### src/rtl/hd44780_pkg.sv
// Shared constants and FSM state encodings for the hd44780 frame scheduler slice.
package hd44780_pkg;

    localparam int         MEM_BITS   = 6;
    localparam int         LINE_WIDTH = 16;
    localparam logic [7:0] FILL_CHAR  = 8'h20;

    typedef logic [2:0] state_t;

    localparam state_t ST_CLEAR     = 3'd0;
    localparam state_t ST_IDLE      = 3'd1;
    localparam state_t ST_TRIG      = 3'd2;
    localparam state_t ST_WAIT_RISE = 3'd3;
    localparam state_t ST_WAIT_FALL = 3'd4;

endpackage

### src/rtl/hd44780_rr_arb2.sv
// Two-requester round-robin grant; the pointer flips to the other side after any grant.
module hd44780_rr_arb2 (
    input  logic clk,
    input  logic rst,
    input  logic en,
    input  logic valid0,
    input  logic valid1,
    output logic grant0,
    output logic grant1
);

    logic ptr;

    // ptr only matters when both requesters are valid at once
    always_comb begin
        grant0 = 1'b0;
        grant1 = 1'b0;
        if (en) begin
            if (valid0 && (!valid1 || !ptr)) begin
                grant0 = 1'b1;
            end else if (valid1) begin
                grant1 = 1'b1;
            end
        end
    end

    always_ff @(posedge clk or negedge rst) begin
        if (!rst) begin
            ptr <= 1'b0;
        end else if (grant0) begin
            ptr <= 1'b1;
        end else if (grant1) begin
            ptr <= 1'b0;
        end
    end

endmodule

### src/rtl/hd44780_frame_scheduler.sv
// Owns the hd44780 frame buffer, arbitrates writers and decides when to fire the driver trigger.
module hd44780_frame_scheduler #(
    parameter int         MEM_BITS       = hd44780_pkg::MEM_BITS,
    parameter int         DATA_W         = 8,
    parameter logic [7:0] FILL_CHAR      = hd44780_pkg::FILL_CHAR,
    parameter int         REFRESH_CYCLES = 250000,
    parameter int         BUSY_TIMEOUT   = 16
) (
    input  logic                clk,
    input  logic                rst,
    input  logic                req0_valid,
    input  logic [MEM_BITS-1:0] req0_addr,
    input  logic [DATA_W-1:0]   req0_data,
    output logic                req0_ready,
    input  logic                req1_valid,
    input  logic [MEM_BITS-1:0] req1_addr,
    input  logic [DATA_W-1:0]   req1_data,
    output logic                req1_ready,
    input  logic                lcd_busy,
    output logic                lcd_trg,
    input  logic [MEM_BITS-1:0] lcd_addr,
    output logic [DATA_W-1:0]   lcd_data,
    output logic                dirty,
    output logic                timeout_err
);

    import hd44780_pkg::*;

    localparam int DEPTH = 2 ** MEM_BITS;
    localparam int TO_W  = $clog2(BUSY_TIMEOUT + 1);
    localparam int RC_W  = (REFRESH_CYCLES > 1) ? $clog2(REFRESH_CYCLES) : 1;

    logic [DATA_W-1:0]   mem [DEPTH];
    state_t              state;
    logic [MEM_BITS-1:0] clr_ptr;
    logic [TO_W-1:0]     to_cnt;
    logic [RC_W-1:0]     ref_cnt;
    logic                refresh_due;
    logic                refresh_wrap;
    logic                start;
    logic                accept_en;
    logic                grant0;
    logic                grant1;
    logic                wr_en;
    logic [MEM_BITS-1:0] wr_addr;
    logic [DATA_W-1:0]   wr_data;

    // Writes are only taken while the driver is idle and no print is about to start,
    // so the frame the driver reads never changes under it.
    assign start     = (state == ST_IDLE) && !lcd_busy && (dirty || refresh_due);
    assign accept_en = (state == ST_IDLE) && !lcd_busy && !start;

    hd44780_rr_arb2 u_arb (
        .clk    (clk),
        .rst    (rst),
        .en     (accept_en),
        .valid0 (req0_valid),
        .valid1 (req1_valid),
        .grant0 (grant0),
        .grant1 (grant1)
    );

    assign req0_ready = grant0;
    assign req1_ready = grant1;
    assign lcd_trg    = (state == ST_TRIG);
    assign lcd_data   = mem[lcd_addr];

    always_comb begin
        wr_en   = 1'b0;
        wr_addr = clr_ptr;
        wr_data = DATA_W'(FILL_CHAR);
        if (state == ST_CLEAR) begin
            wr_en = 1'b1;
        end else if (grant0) begin
            wr_en   = 1'b1;
            wr_addr = req0_addr;
            wr_data = req0_data;
        end else if (grant1) begin
            wr_en   = 1'b1;
            wr_addr = req1_addr;
            wr_data = req1_data;
        end
    end

    // Buffer contents are deliberately not reset; the CLEAR sweep initialises them.
    always_ff @(posedge clk) begin
        if (wr_en) begin
            mem[wr_addr] <= wr_data;
        end
    end

    assign refresh_wrap = (REFRESH_CYCLES != 0) && (state != ST_CLEAR) &&
                          (ref_cnt == RC_W'(REFRESH_CYCLES - 1));

    always_ff @(posedge clk or negedge rst) begin
        if (!rst) begin
            ref_cnt     <= '0;
            refresh_due <= 1'b0;
        end else begin
            if ((REFRESH_CYCLES != 0) && (state != ST_CLEAR)) begin
                ref_cnt <= refresh_wrap ? '0 : ref_cnt + 1'b1;
            end
            if (refresh_wrap) begin
                refresh_due <= 1'b1;
            end else if (state == ST_TRIG) begin
                refresh_due <= 1'b0;
            end
        end
    end

    // A missed busy handshake re-marks the frame dirty so it gets printed again.
    always_ff @(posedge clk or negedge rst) begin
        if (!rst) begin
            state       <= ST_CLEAR;
            clr_ptr     <= '0;
            to_cnt      <= '0;
            dirty       <= 1'b0;
            timeout_err <= 1'b0;
        end else begin
            case (state)
                ST_CLEAR: begin
                    clr_ptr <= clr_ptr + 1'b1;
                    if (clr_ptr == '1) begin
                        state <= ST_IDLE;
                        dirty <= 1'b1;
                    end
                end
                ST_IDLE: begin
                    if (start) begin
                        state <= ST_TRIG;
                    end else if (grant0 || grant1) begin
                        dirty <= 1'b1;
                    end
                end
                ST_TRIG: begin
                    dirty  <= 1'b0;
                    to_cnt <= '0;
                    state  <= ST_WAIT_RISE;
                end
                ST_WAIT_RISE: begin
                    if (lcd_busy) begin
                        state <= ST_WAIT_FALL;
                    end else if (to_cnt == TO_W'(BUSY_TIMEOUT - 1)) begin
                        timeout_err <= 1'b1;
                        dirty       <= 1'b1;
                        state       <= ST_IDLE;
                    end else begin
                        to_cnt <= to_cnt + 1'b1;
                    end
                end
                ST_WAIT_FALL: begin
                    if (!lcd_busy) begin
                        state <= ST_IDLE;
                    end
                end
                default: state <= ST_CLEAR;
            endcase
        end
    end

endmodule

### config.mk
export PLATFORM = asap7
export DESIGN_NAME = hd44780_frame_scheduler
export DESIGN_NICKNAME = d
export VERILOG_FILES = /design/src/rtl/hd44780_pkg.sv /design/src/rtl/hd44780_rr_arb2.sv /design/src/rtl/hd44780_frame_scheduler.sv
export SDC_FILE = /design/constraint.sdc
export NUM_CORES = 1
export LEC_CHECK = 0
export ABC_AREA = 1
export BUFFER_PORTS_ARGS = -buffer_cell BUFx2_ASAP7_75t_R
export CORE_MARGIN = 1
export CORE_UTILIZATION = 40
export CORNER = TC
export DETAILED_ROUTE_END_ITERATION = 6
export HOLD_SLACK_MARGIN = 10.0
export PLACE_DENSITY = 0.6
export SYNTH_ARGS = -nofsm -noshare
export SYNTH_HDL_FRONTEND = slang
export SYNTH_SLANG_ARGS = --single-unit
export TNS_END_PERCENT = 20
### constraint.sdc
# times in ps, capacitances in fF
create_clock -name clk -period 570 [get_ports clk]
set_input_delay 28.5 -clock clk [delete_from_list [all_inputs] [get_ports clk]]
set_output_delay 28.5 -clock clk [all_outputs]
set_load 1 [all_outputs]
==> results of run 1 <==
==> cell type report <==
| cell class | instances | area [µm²] |
|---|---|---|
| fillers | 6252 | 760 |
| multi-input cells | 2572 | 297 |
| flip-flops and latches | 548 | 163 |
| inverters | 577 | 25.4 |
| repair buffers | 220 | 24.2 |
| clock buffers | 57 | 13.8 |
| well taps | 333 | 9.71 |
| tie cells | 36 | 1.57 |
| clock inverters | 2 | 0.175 |
==> sequential cells by signal, indices dropped and copies added (netlist names) <==
register / flops
clr_ptr: 6
dirty: 1
mem: 512
ref_cnt: 18
refresh_due: 1
state: 3
timeout_err: 1
to_cnt: 5
u_arb.ptr: 1
==> cell usage in the layout, fill, tap and decap left out, drive strengths merged, types with 52 or more instances in the layout <==
master	synthesis	final
OAI21	553	553
AO21	273	273
AND2	52	52
OA21	154	154
INV	577	579
NOR3	72	72
BUF	373	277
NAND2	574	574
NOR2	158	158
AOI21	144	144
DFFHQN	512	512
NAND3	475	475
==> layer usage <==
layer | up-vias | GRT usage [%] | routed length, µm
M4 | 79 | 1.46 | 949
M2 | 20000 | 25.3 | 5130
M6 | 0 | 0 | 1
M1 | 12900 | - | -
M3 | 1602 | 21.1 | 6110
M7 | - | 0 | 0
M5 | 2 | 0.930 | 127
==> worst max-delay path by stage <==
stage / start / endpoint / slack, ps
CTS: state[0] / mem[55][5] / 54
detailed placement: state[0] / mem[31][3] / 63
global route: state[0] / mem[24][3] / 29
global placement: state[0] / mem[31][3] / 64
finish: state[0] / mem[2][6] / 10
floorplan: state[0] / mem[31][4] / 135
==> critical path, stage by stage, from the launching register on <==
cell	delay (ps)
DFFASRHQNx1	75
INVx1	25
NAND3x1	19
NOR2x2	16
BUFx3	41
NAND3x1	23
NAND2x1	20
NOR2x1	40
BUFx3	52
NAND2x1	35
NOR2x1	27
BUFx10	36
NAND3x1	52
NAND2x1	13
==> power breakdown <==
group	internal (mW)	switching, mW	total [mW]
sequential	1.43	0.0820	1.51
combinational	0.501	1.39	1.89
clock	0.500	0.427	0.927
==> logic make-up (layout without fill, tap and decap cells) <==
kind of cell,Yosys count,after routing
simple gates,1366,1366
compound gates,1190,1190
other cells,1,36
xor+xnor,16,16
buf+inv,950,856
flops,548,548
==> results.sh, run 1 <==
export IMPL_die_y_um=38.1
export IMPL_yosys_cell_types_count=38
export IMPL_synthTopCellsByCount="574 x INVx1, 553 x OAI21x1, 532 x NAND2x1, 512 x DFFHQNx1, 469 x NAND3x1"
export IMPL_worst_slack_ps=10.1
export IMPL_max_clock_path_buffers=3
export IMPL_wire_per_inst_um=2.84
export IMPL_num_vias=34600
export IMPL_cts_tree="done"
export IMPL_max_freq_mhz=1790
export IMPL_total_power_mw=4.33
export IMPL_startpoint_type="flop"
export IMPL_final_util_pct=41.3
export IMPL_slew_violations=0
export IMPL_drt_pass1_iter_count=4
export IMPL_ys_flop_type="DFFHQNx1"
export IMPL_yosys_area_share_simple_pct=31.5
export IMPL_reg2reg_slack_ps=10
export IMPL_synth_cells=4071
export IMPL_postRouteAntennaNets=0
export IMPL_reg2reg_to="mem[2][6]"
export IMPL_dp_hpwl_um=7290
export IMPL_setup_viol=0
export IMPL_synth_seq_cells=548
export IMPL_final_hold_violation_count=0
export IMPL_placed_area_um2=520
export IMPL_ys_seq_area_share_pct=31.2
export IMPL_cts_buffers=34
export IMPL_tns_ps=0
export IMPL_timing_hold_ws_ps=20.2
export IMPL_cellPowerDensity_nw_per_um2=8090
export IMPL_outcome="complete, no violations"
export IMPL_ys_top_cells_by_area="DFFHQNx1 29%, NAND3x1 14%, OAI21x1 12%"
export IMPL_area_growth_pct=2.61
export IMPL_rr_worst_depth=13
export IMPL_critPathMaxFanout=45
export IMPL_cts_setup_buffers=0
export IMPL_die_w_um=38.1
export IMPL_dp_slack_ps=63.4
export IMPL_synth_comb_area_leader="simple AND/OR/NAND/NOR gates"
export IMPL_p_leak_nw=446
export IMPL_start_util_pct=40.3
export IMPL_period_share_pct=98.2
export IMPL_grt_util_all_layers_pct=10.1
export IMPL_htree_levels=2
export IMPL_tightest_slew_ps=226
export IMPL_clk_pin_slew_worst_paths_ps=16
export IMPL_grt_overflow=0
export IMPL_avgSynthCellArea_um2=0.128
export IMPL_io_pins=52
export IMPL_relSlewSlack_pct=29.4
export IMPL_yosys_warnings=1
export IMPL_async_flop_share_pct=6.57
export IMPL_synth_compound_area_share_pct=25.0
export IMPL_rsz0062_at_grt="no"
export IMPL_worstHoldStart="req0_data[7]"
export IMPL_port_buffers=51
export IMPL_dp_cells=4273
export IMPL_crit_type="reg2reg"
export IMPL_cts_resized_gates=0
export IMPL_hold_path_depth=4
export IMPL_arrival_ps=644
export IMPL_period_needed_ps=560
export IMPL_r2r_start="state[0]"
export IMPL_synth_most_common_cell="INVx1"
export IMPL_grt_pass1_wl_um=18200
export IMPL_required_ps=654
export IMPL_cts_root_buffer="BUFx8"
export IMPL_ir_drop_mv=4.83
export IMPL_synth_cell_area_um2=522
export IMPL_routed_wl_um=12300
export IMPL_hold_buffers=13
export IMPL_min_path_type="in2reg"
export IMPL_cap_viol_max_count=0
export IMPL_cp_end_kind="flop"
export IMPL_min_to="mem[44][7]"
export IMPL_n_antenna_cell=0
export IMPL_fin_worst_skew_ps=10.8
export IMPL_routabilityCongestion=0.555
export IMPL_drive_above_1_share_pct=14.6
export IMPL_clkLatencyLatePin_ps=97
export IMPL_synth_xor_area_share_pct=0.492
export IMPL_die_area_um2=1450
export IMPL_clkSinkCount=548
export IMPL_grt_max_degree=93
export IMPL_drt_iter0_markers=503
export IMPL_yosysTopAreaCell="DFFHQNx1"
export IMPL_synthDominantCellAreaShare_pct=28.6
export IMPL_core_rowCount=133
export IMPL_layout_cells_non_filler=4345
export IMPL_remaining_drc_errors=0
export IMPL_synth_adder_area_share_pct=0
export IMPL_core_um2=1300
export IMPL_via_per_inst=7.96
export IMPL_fin_nets=4028
export IMPL_post_route_cell_area_um2=535
export IMPL_grt_pass1_vias=30800
Power figures use the tool's default switching activity.
==> run 2, diff against run 1 <==
Settings changed: ABC_AREA 1 to 0.
==> run 2 against run 1 <==
  * Clock skew grew 4.1 ps
  * Utilization decreased by 0.22 points
  * Synthesized area shrank 23%
  * Clock power shrank 11%
  * Critical endpoint is now mem[60][0]
==> results.sh, run 2 <==
export IMPL_outcome="complete, no violations"
export IMPL_pwr_share_clk_pct=19.0
export IMPL_cp_end_kind="flop"
export IMPL_cts_buffers=30
export IMPL_core_um2=1000
export IMPL_fillers=4706
export IMPL_rr_worst_depth=7
export IMPL_placed_area_um2=395
export IMPL_p_sw_share_pct=30.3
export IMPL_min_to="u_arb.ptr"
export IMPL_slowest_delay_ps=82
export IMPL_max_freq_mhz=2000
export IMPL_fin_nets=3130
export IMPL_htree_levels=1
export IMPL_dp_hpwl_um=5640
export IMPL_yosysTopAreaCell="DFFHQNx1"
export IMPL_routed_wl_um=8920
export IMPL_synth_seq_cells=548
export IMPL_yosys_warnings=1
export IMPL_regMostFlops="mem"
export IMPL_grt_pass1_wl_um=13400
export IMPL_period_share_pct=87.6
export IMPL_m4WireLength_um=714
export IMPL_io_pins=52
export IMPL_ys_top_cells_by_area="DFFHQNx1 37%, NAND2x1 16%, OA21x2 14%"
export IMPL_grt_pass1_vias=23800
export IMPL_ir_drop_mv=3.18
export IMPL_clkSinkCount=548
export IMPL_p_leak_nw=374
export IMPL_relSlewSlack_pct=8.54
export IMPL_cellPowerDensity_nw_per_um2=10600
export IMPL_path_delay_family="simple AND/OR/NAND/NOR gates"
export IMPL_setup_viol=0
export IMPL_wl_m2_um=3880
export IMPL_cts_root_buffer="BUFx8"
export IMPL_hold_path_depth=4
export IMPL_worstSetupStartpoint="dirty"
export IMPL_num_vias=27500
export IMPL_clk_pin_slew_worst_paths_ps=23
export IMPL_crit_path_cell_trace="AND2x4 -> AND5x2 -> AND3x1 -> BUFx3 -> AO32x2 -> BUFx6f -> OA21x2"
export IMPL_slew_violations=0
export IMPL_max_clock_path_buffers=3
export IMPL_grt_util_all_layers_pct=9.06
export IMPL_critPathMaxFanout=63
export IMPL_synthDominantCellAreaShare_pct=37.2
export IMPL_synth_cells=3183
export IMPL_synth_most_common_cell="NAND2x1"
export IMPL_cap_viol_max_count=0
export IMPL_worst_slack_ps=70.8
export IMPL_async_flop_share_pct=6.57
export IMPL_tns_ps=0
export IMPL_start_util_pct=40.2
export IMPL_min_path_type="in2reg"
export IMPL_required_ps=655
export IMPL_wl_m3_um=4200
export IMPL_wire_per_inst_um=2.62
export IMPL_reg_top3="mem (512), ref_cnt (18), clr_ptr (6)"
export IMPL_fin_worst_skew_ps=14.9
export IMPL_total_power_mw=4.33
export IMPL_clkLatencyLatePin_ps=108
export IMPL_mostFrequentLayoutCells="750 x NAND2x1, 566 x OA21x2, 512 x DFFHQNx1"
export IMPL_area_growth_pct=2.34
export IMPL_r2r_start="dirty"
export IMPL_mostFrequentLayoutCell="NAND2x1"
export IMPL_final_hold_violation_count=0
export IMPL_remaining_drc_errors=0
export IMPL_dp_slack_ps=80.3
export IMPL_reg2reg_slack_ps=71
export IMPL_synthTopCellsByCount="750 x NAND2x1, 566 x OA21x2, 512 x DFFHQNx1, 295 x INVx1, 259 x OA211x2"
export IMPL_core_rowCount=117
export IMPL_grt_overflow=0
export IMPL_die_area_um2=1130
export IMPL_die_y_um=33.7
export IMPL_reg2reg_to="mem[60][0]"
export IMPL_startpoint_type="flop"
export IMPL_synth_cell_area_um2=401
export IMPL_post_route_cell_area_um2=411
export IMPL_worstHoldStart="req1_valid"
export IMPL_avgSynthCellArea_um2=0.126
export IMPL_drt_pass1_iter_count=4
export IMPL_postRouteAntennaNets=0
export IMPL_comb_power_share_pct=33.1
export IMPL_drive_above_1_share_pct=35.3
export IMPL_port_buffers=51
export IMPL_routabilityCongestion=0.573
export IMPL_p_switching_mw=1.31
export IMPL_n_antenna_cell=0
export IMPL_p_int_mw=3.02
export IMPL_via_per_inst=8.06
export IMPL_tightest_slew_ps=293
export IMPL_ys_seq_area_share_pct=40.6
export IMPL_die_w_um=33.7
export IMPL_yosys_cell_types_count=40
export IMPL_largest_reg_flops=512
export IMPL_rsz0062_at_grt="no"
export IMPL_crit_type="reg2reg"
export IMPL_drt_iter0_markers=664
export IMPL_seqPwrFrac_pct=47.9
export IMPL_timing_critical_path_buf_inv=2
export IMPL_period_needed_ps=499
export IMPL_dr_max_layer_used="M5"
export IMPL_cts_resized_gates=0
export IMPL_arrival_ps=584
export IMPL_cts_tree="done"
export IMPL_slowest_stage="AND5x2"
export IMPL_ys_flop_type="DFFHQNx1"
export IMPL_grt_max_degree=129
==> run 2: changes by cell type in the layout (fill, tap and decap cells not counted), moves of 145 or more <==
cell / change
OA211x2: +256
OA21x2: +412
NAND2x1: +218
AO21x1: -238
INVx1: -276
OR3x1: +145
NAND3x1: -467
OAI21x1: -534
==> run 2: layout make-up <==
| type | count | area, µm² | area share (%) |
|---|---|---|---|
| Multi-Input combinational cell | 2027 | 199 | 48.5 |
| Sequential cell | 548 | 163 | 39.7 |
| Timing Repair Buffer | 153 | 13.3 | 3.24 |
| Inverter | 295 | 12.9 | 3.15 |
| Clock buffer | 48 | 11.7 | 2.85 |
| Tap cell | 293 | 8.54 | 2.08 |
| Tie cell | 36 | 1.57 | 0.383 |
| Clock inverter | 6 | 0.481 | 0.117 |
==> run 2: metal layers <==
metal  global-route usage, %  vias to the layer above
M1                         -                    10400
M2                      24.0                    15600
M3                      17.7                     1415
M4                      1.38                       86
M5                     0.963                        0
M6                         0                        0
M7                         0                        -
==> run 2: kinds of logic (layout without fill, tap and decap cells) <==
family,count (synthesis),in the layout,synth area share [%]
XOR/XNOR,15,15,0.599
AND/OR/NAND/NOR,1075,1075,23.8
AO/OA/AOI/OAI,937,937,25.2
other,1,36,0.0109
flip-flops,548,548,40.6
buffers and inverters,607,502,9.77
==> run 2: worst max path at each step <==
stage,endpoint,slack [ps],cells after the start
floorplan,mem[41][5],170,11
global placement,mem[3][3],82,7
detailed placement,mem[3][3],80,7
CTS,mem[48][6],79,7
global route,mem[60][0],55,7
finish,mem[60][0],71,7
==> run 2: metrics by stage <==
stage	std cells	hold WS [ps]	utilization, %
after floorplan	3218	7.34	-
after global placement	3296	53.0	39.5
after detailed placement	3296	53.2	39.5
after CTS	3406	12.7	41.1
after global routing	3406	16.1	41.1
final	3406	20.6	41.1
==> run 2: power groups by stage <==
stage	Combinational (mW)	Clock [mW]	Sequential [mW]
floorplan	1.30	0	2.08
global placement	1.39	0	2.11
detailed placement	1.41	0	2.11
CTS	1.43	0.835	2.08
global route	1.50	0.868	2.09
finish	1.43	0.825	2.07
==> run 2: what timing repair did <==
item / in CTS / in global routing
hold buffers: 56 / 0
endpoints found under the setup margin: 0 / 0
hold endpoints to repair: 85 / 0
setup buffers: 0 / 0
==> run 2: worst min-delay path: stages <==
cell,delay [ps]
BUFx2,13
BUFx2,28
AND3x1,57
AOI21x1,17
==> run 3, diff against run 2 <==
Settings changed: CTS_BUF_LIST from default to BUFx4_ASAP7_75t_R.
==> run 3 against run 2 <==
  * First-iteration DRC count is 12% lower
  * Register-to-register slack hardly changed
  * Fmax is 0.98% lower
  * Count of clock-buffer cells in the layout is 104 higher
  * Sequential share of layout area is 0.41 points lower
  * Final cell count is 3.3% higher
  * Critical path type is now in2out
  * Routed wire length is 1.6% higher
  * Utilization is 0.43 points higher
==> results.sh, run 3 (synthesized netlist as in run 2, its figures left out) <==
export IMPL_r2r_start="dirty"
export IMPL_startpoint_type="input pin"
export IMPL_slew_violations=0
export IMPL_ir_drop_mv=2.59
export IMPL_regMostFlops="mem"
export IMPL_total_power_mw=4.40
export IMPL_cap_viol_max_count=0
export IMPL_grt_max_degree=129
export IMPL_final_hold_violation_count=0
export IMPL_period_needed_ps=504
export IMPL_drive_above_1_share_pct=37.5
export IMPL_rr_worst_depth=7
export IMPL_die_y_um=33.7
export IMPL_use_m3_pct=17.8
export IMPL_grt_util_m4_pct=2.17
export IMPL_mostFrequentLayoutCell="NAND2x1"
export IMPL_cellPowerDensity_nw_per_um2=10600
export IMPL_min_path_type="in2async"
export IMPL_grt_use_m2_pct=23.9
export IMPL_largest_reg_flops=512
export IMPL_crit_type="in2out"
export IMPL_via_per_inst=7.91
export IMPL_clkLatencyLatePin_ps=111
export IMPL_cts_buffers=97
export IMPL_io_pins=52
export IMPL_rsz0062_at_grt="no"
export IMPL_period_share_pct=88.4
export IMPL_n_antenna_cell=0
export IMPL_top_usage_layer="M2"
export IMPL_dp_hpwl_um=5640
export IMPL_core_rowCount=117
export IMPL_start_util_pct=40.2
export IMPL_area_growth_pct=3.41
export IMPL_die_area_um2=1130
export IMPL_p_leak_nw=374
export IMPL_arrival_ps=476
export IMPL_drt_iter0_markers=585
export IMPL_tightest_slew_ps=317
export IMPL_die_w_um=33.7
export IMPL_tns_ps=0
export IMPL_fin_worst_skew_ps=9.04
export IMPL_cts_setup_buffers=0
export IMPL_cp_end_kind="output pin"
export IMPL_reg2reg_to="mem[3][3]"
export IMPL_fin_nets=3199
export IMPL_port_buffers=51
export IMPL_setup_worst_path_end="lcd_data[3]"
export IMPL_clk_pin_slew_worst_paths_ps=19
export IMPL_routed_wl_um=9060
export IMPL_final_util_pct=41.5
export IMPL_remaining_drc_errors=0
export IMPL_worstSetupStartpoint="lcd_addr[1]"
export IMPL_grt_util_all_layers_pct=9.29
export IMPL_mostFrequentLayoutCells="750 x NAND2x1, 566 x OA21x2, 512 x DFFHQNx1"
export IMPL_reg_top3="mem (512), ref_cnt (18), clr_ptr (6)"
export IMPL_wire_per_inst_um=2.57
export IMPL_required_ps=542
export IMPL_reg2reg_slack_ps=72
export IMPL_htree_levels=3
export IMPL_postRouteAntennaNets=0
export IMPL_grt_pass1_wl_um=13600
export IMPL_clkSinkCount=548
export IMPL_setup_viol=0
export IMPL_max_freq_mhz=1980
export IMPL_relSlewSlack_pct=0.916
export IMPL_core_um2=1000
export IMPL_drt_pass1_iter_count=4
export IMPL_multiInputGateArea_um2=199
export IMPL_outcome="complete, no violations"
export IMPL_critPathMaxFanout=112
export IMPL_cts_tree="done"
export IMPL_grt_pass1_vias=24500
export IMPL_cts_root_buffer="BUFx4"
export IMPL_fillers=4752
export IMPL_ff_latch_area_um2=163
export IMPL_routabilityCongestion=0.573
export IMPL_num_vias=27900
export IMPL_max_clock_path_buffers=3
export IMPL_grt_overflow=0
## run 3: repair_timing
action	4_1_cts	5_1_grt
hold buffers	57	1
endpoints found under the hold margin	112	1
gates resized for setup	0	0
## run 3: power breakdown
group          switching, mW  leakage, nW  internal (mW)
Combinational          0.636          238          0.800
Clock                  0.419         18.9          0.476
Sequential             0.282          118           1.79
## run 3: how the worst min path moves through the flow
stage	slack, ps	cells past startpoint	to
after floorplan	7	0	clr_ptr[0]
after global placement	53	1	mem[13][6]
after detailed placement	53	1	mem[13][6]
after CTS	10	7	mem[13][5]
after global routing	11	7	mem[13][5]
final	19	6	ref_cnt[8]
## run 3: stage by stage
| step | instance area [µm²] | setup slack [ps] | hold WS (ps) | std cells |
|---|---|---|---|---|
| finish | 415 | 65.9 | 18.8 | 3519 |
| CTS | 415 | 75.6 | 10.1 | 3518 |
| floorplan | 403 | 170 | 7.34 | 3218 |
| global route | 415 | 54.8 | 10.9 | 3519 |
| global placement | 395 | 82.0 | 53.0 | 3296 |
| detailed placement | 395 | 80.3 | 53.2 | 3296 |
## run 3: area by class of cell
cell class,count,share of cell area (%)
inverters,295,3.12
multi-input cells,2027,48.0
flip-flops and latches,548,39.3
clock buffers,152,3.74
clock inverters,13,0.200
tie cells,36,0.379
well taps,293,2.06
repair buffers,155,3.25
## run 3: routing by layer
layer | wire length [µm] | vias up
M7 | 0 | -
M5 | 160 | 4
M2 | 3890 | 15700
M4 | 800 | 159
M6 | 9 | 0
M3 | 4200 | 1471
M1 | - | 10500
## run 3: critical path: stages
cell and delay, ps:
BUFx8 37, BUFx6f 73, NAND2x1 17, OA211x2 40
OA21x2 28, OA33x2 41, AND4x1 27, OR3x1 37
BUFx2 24
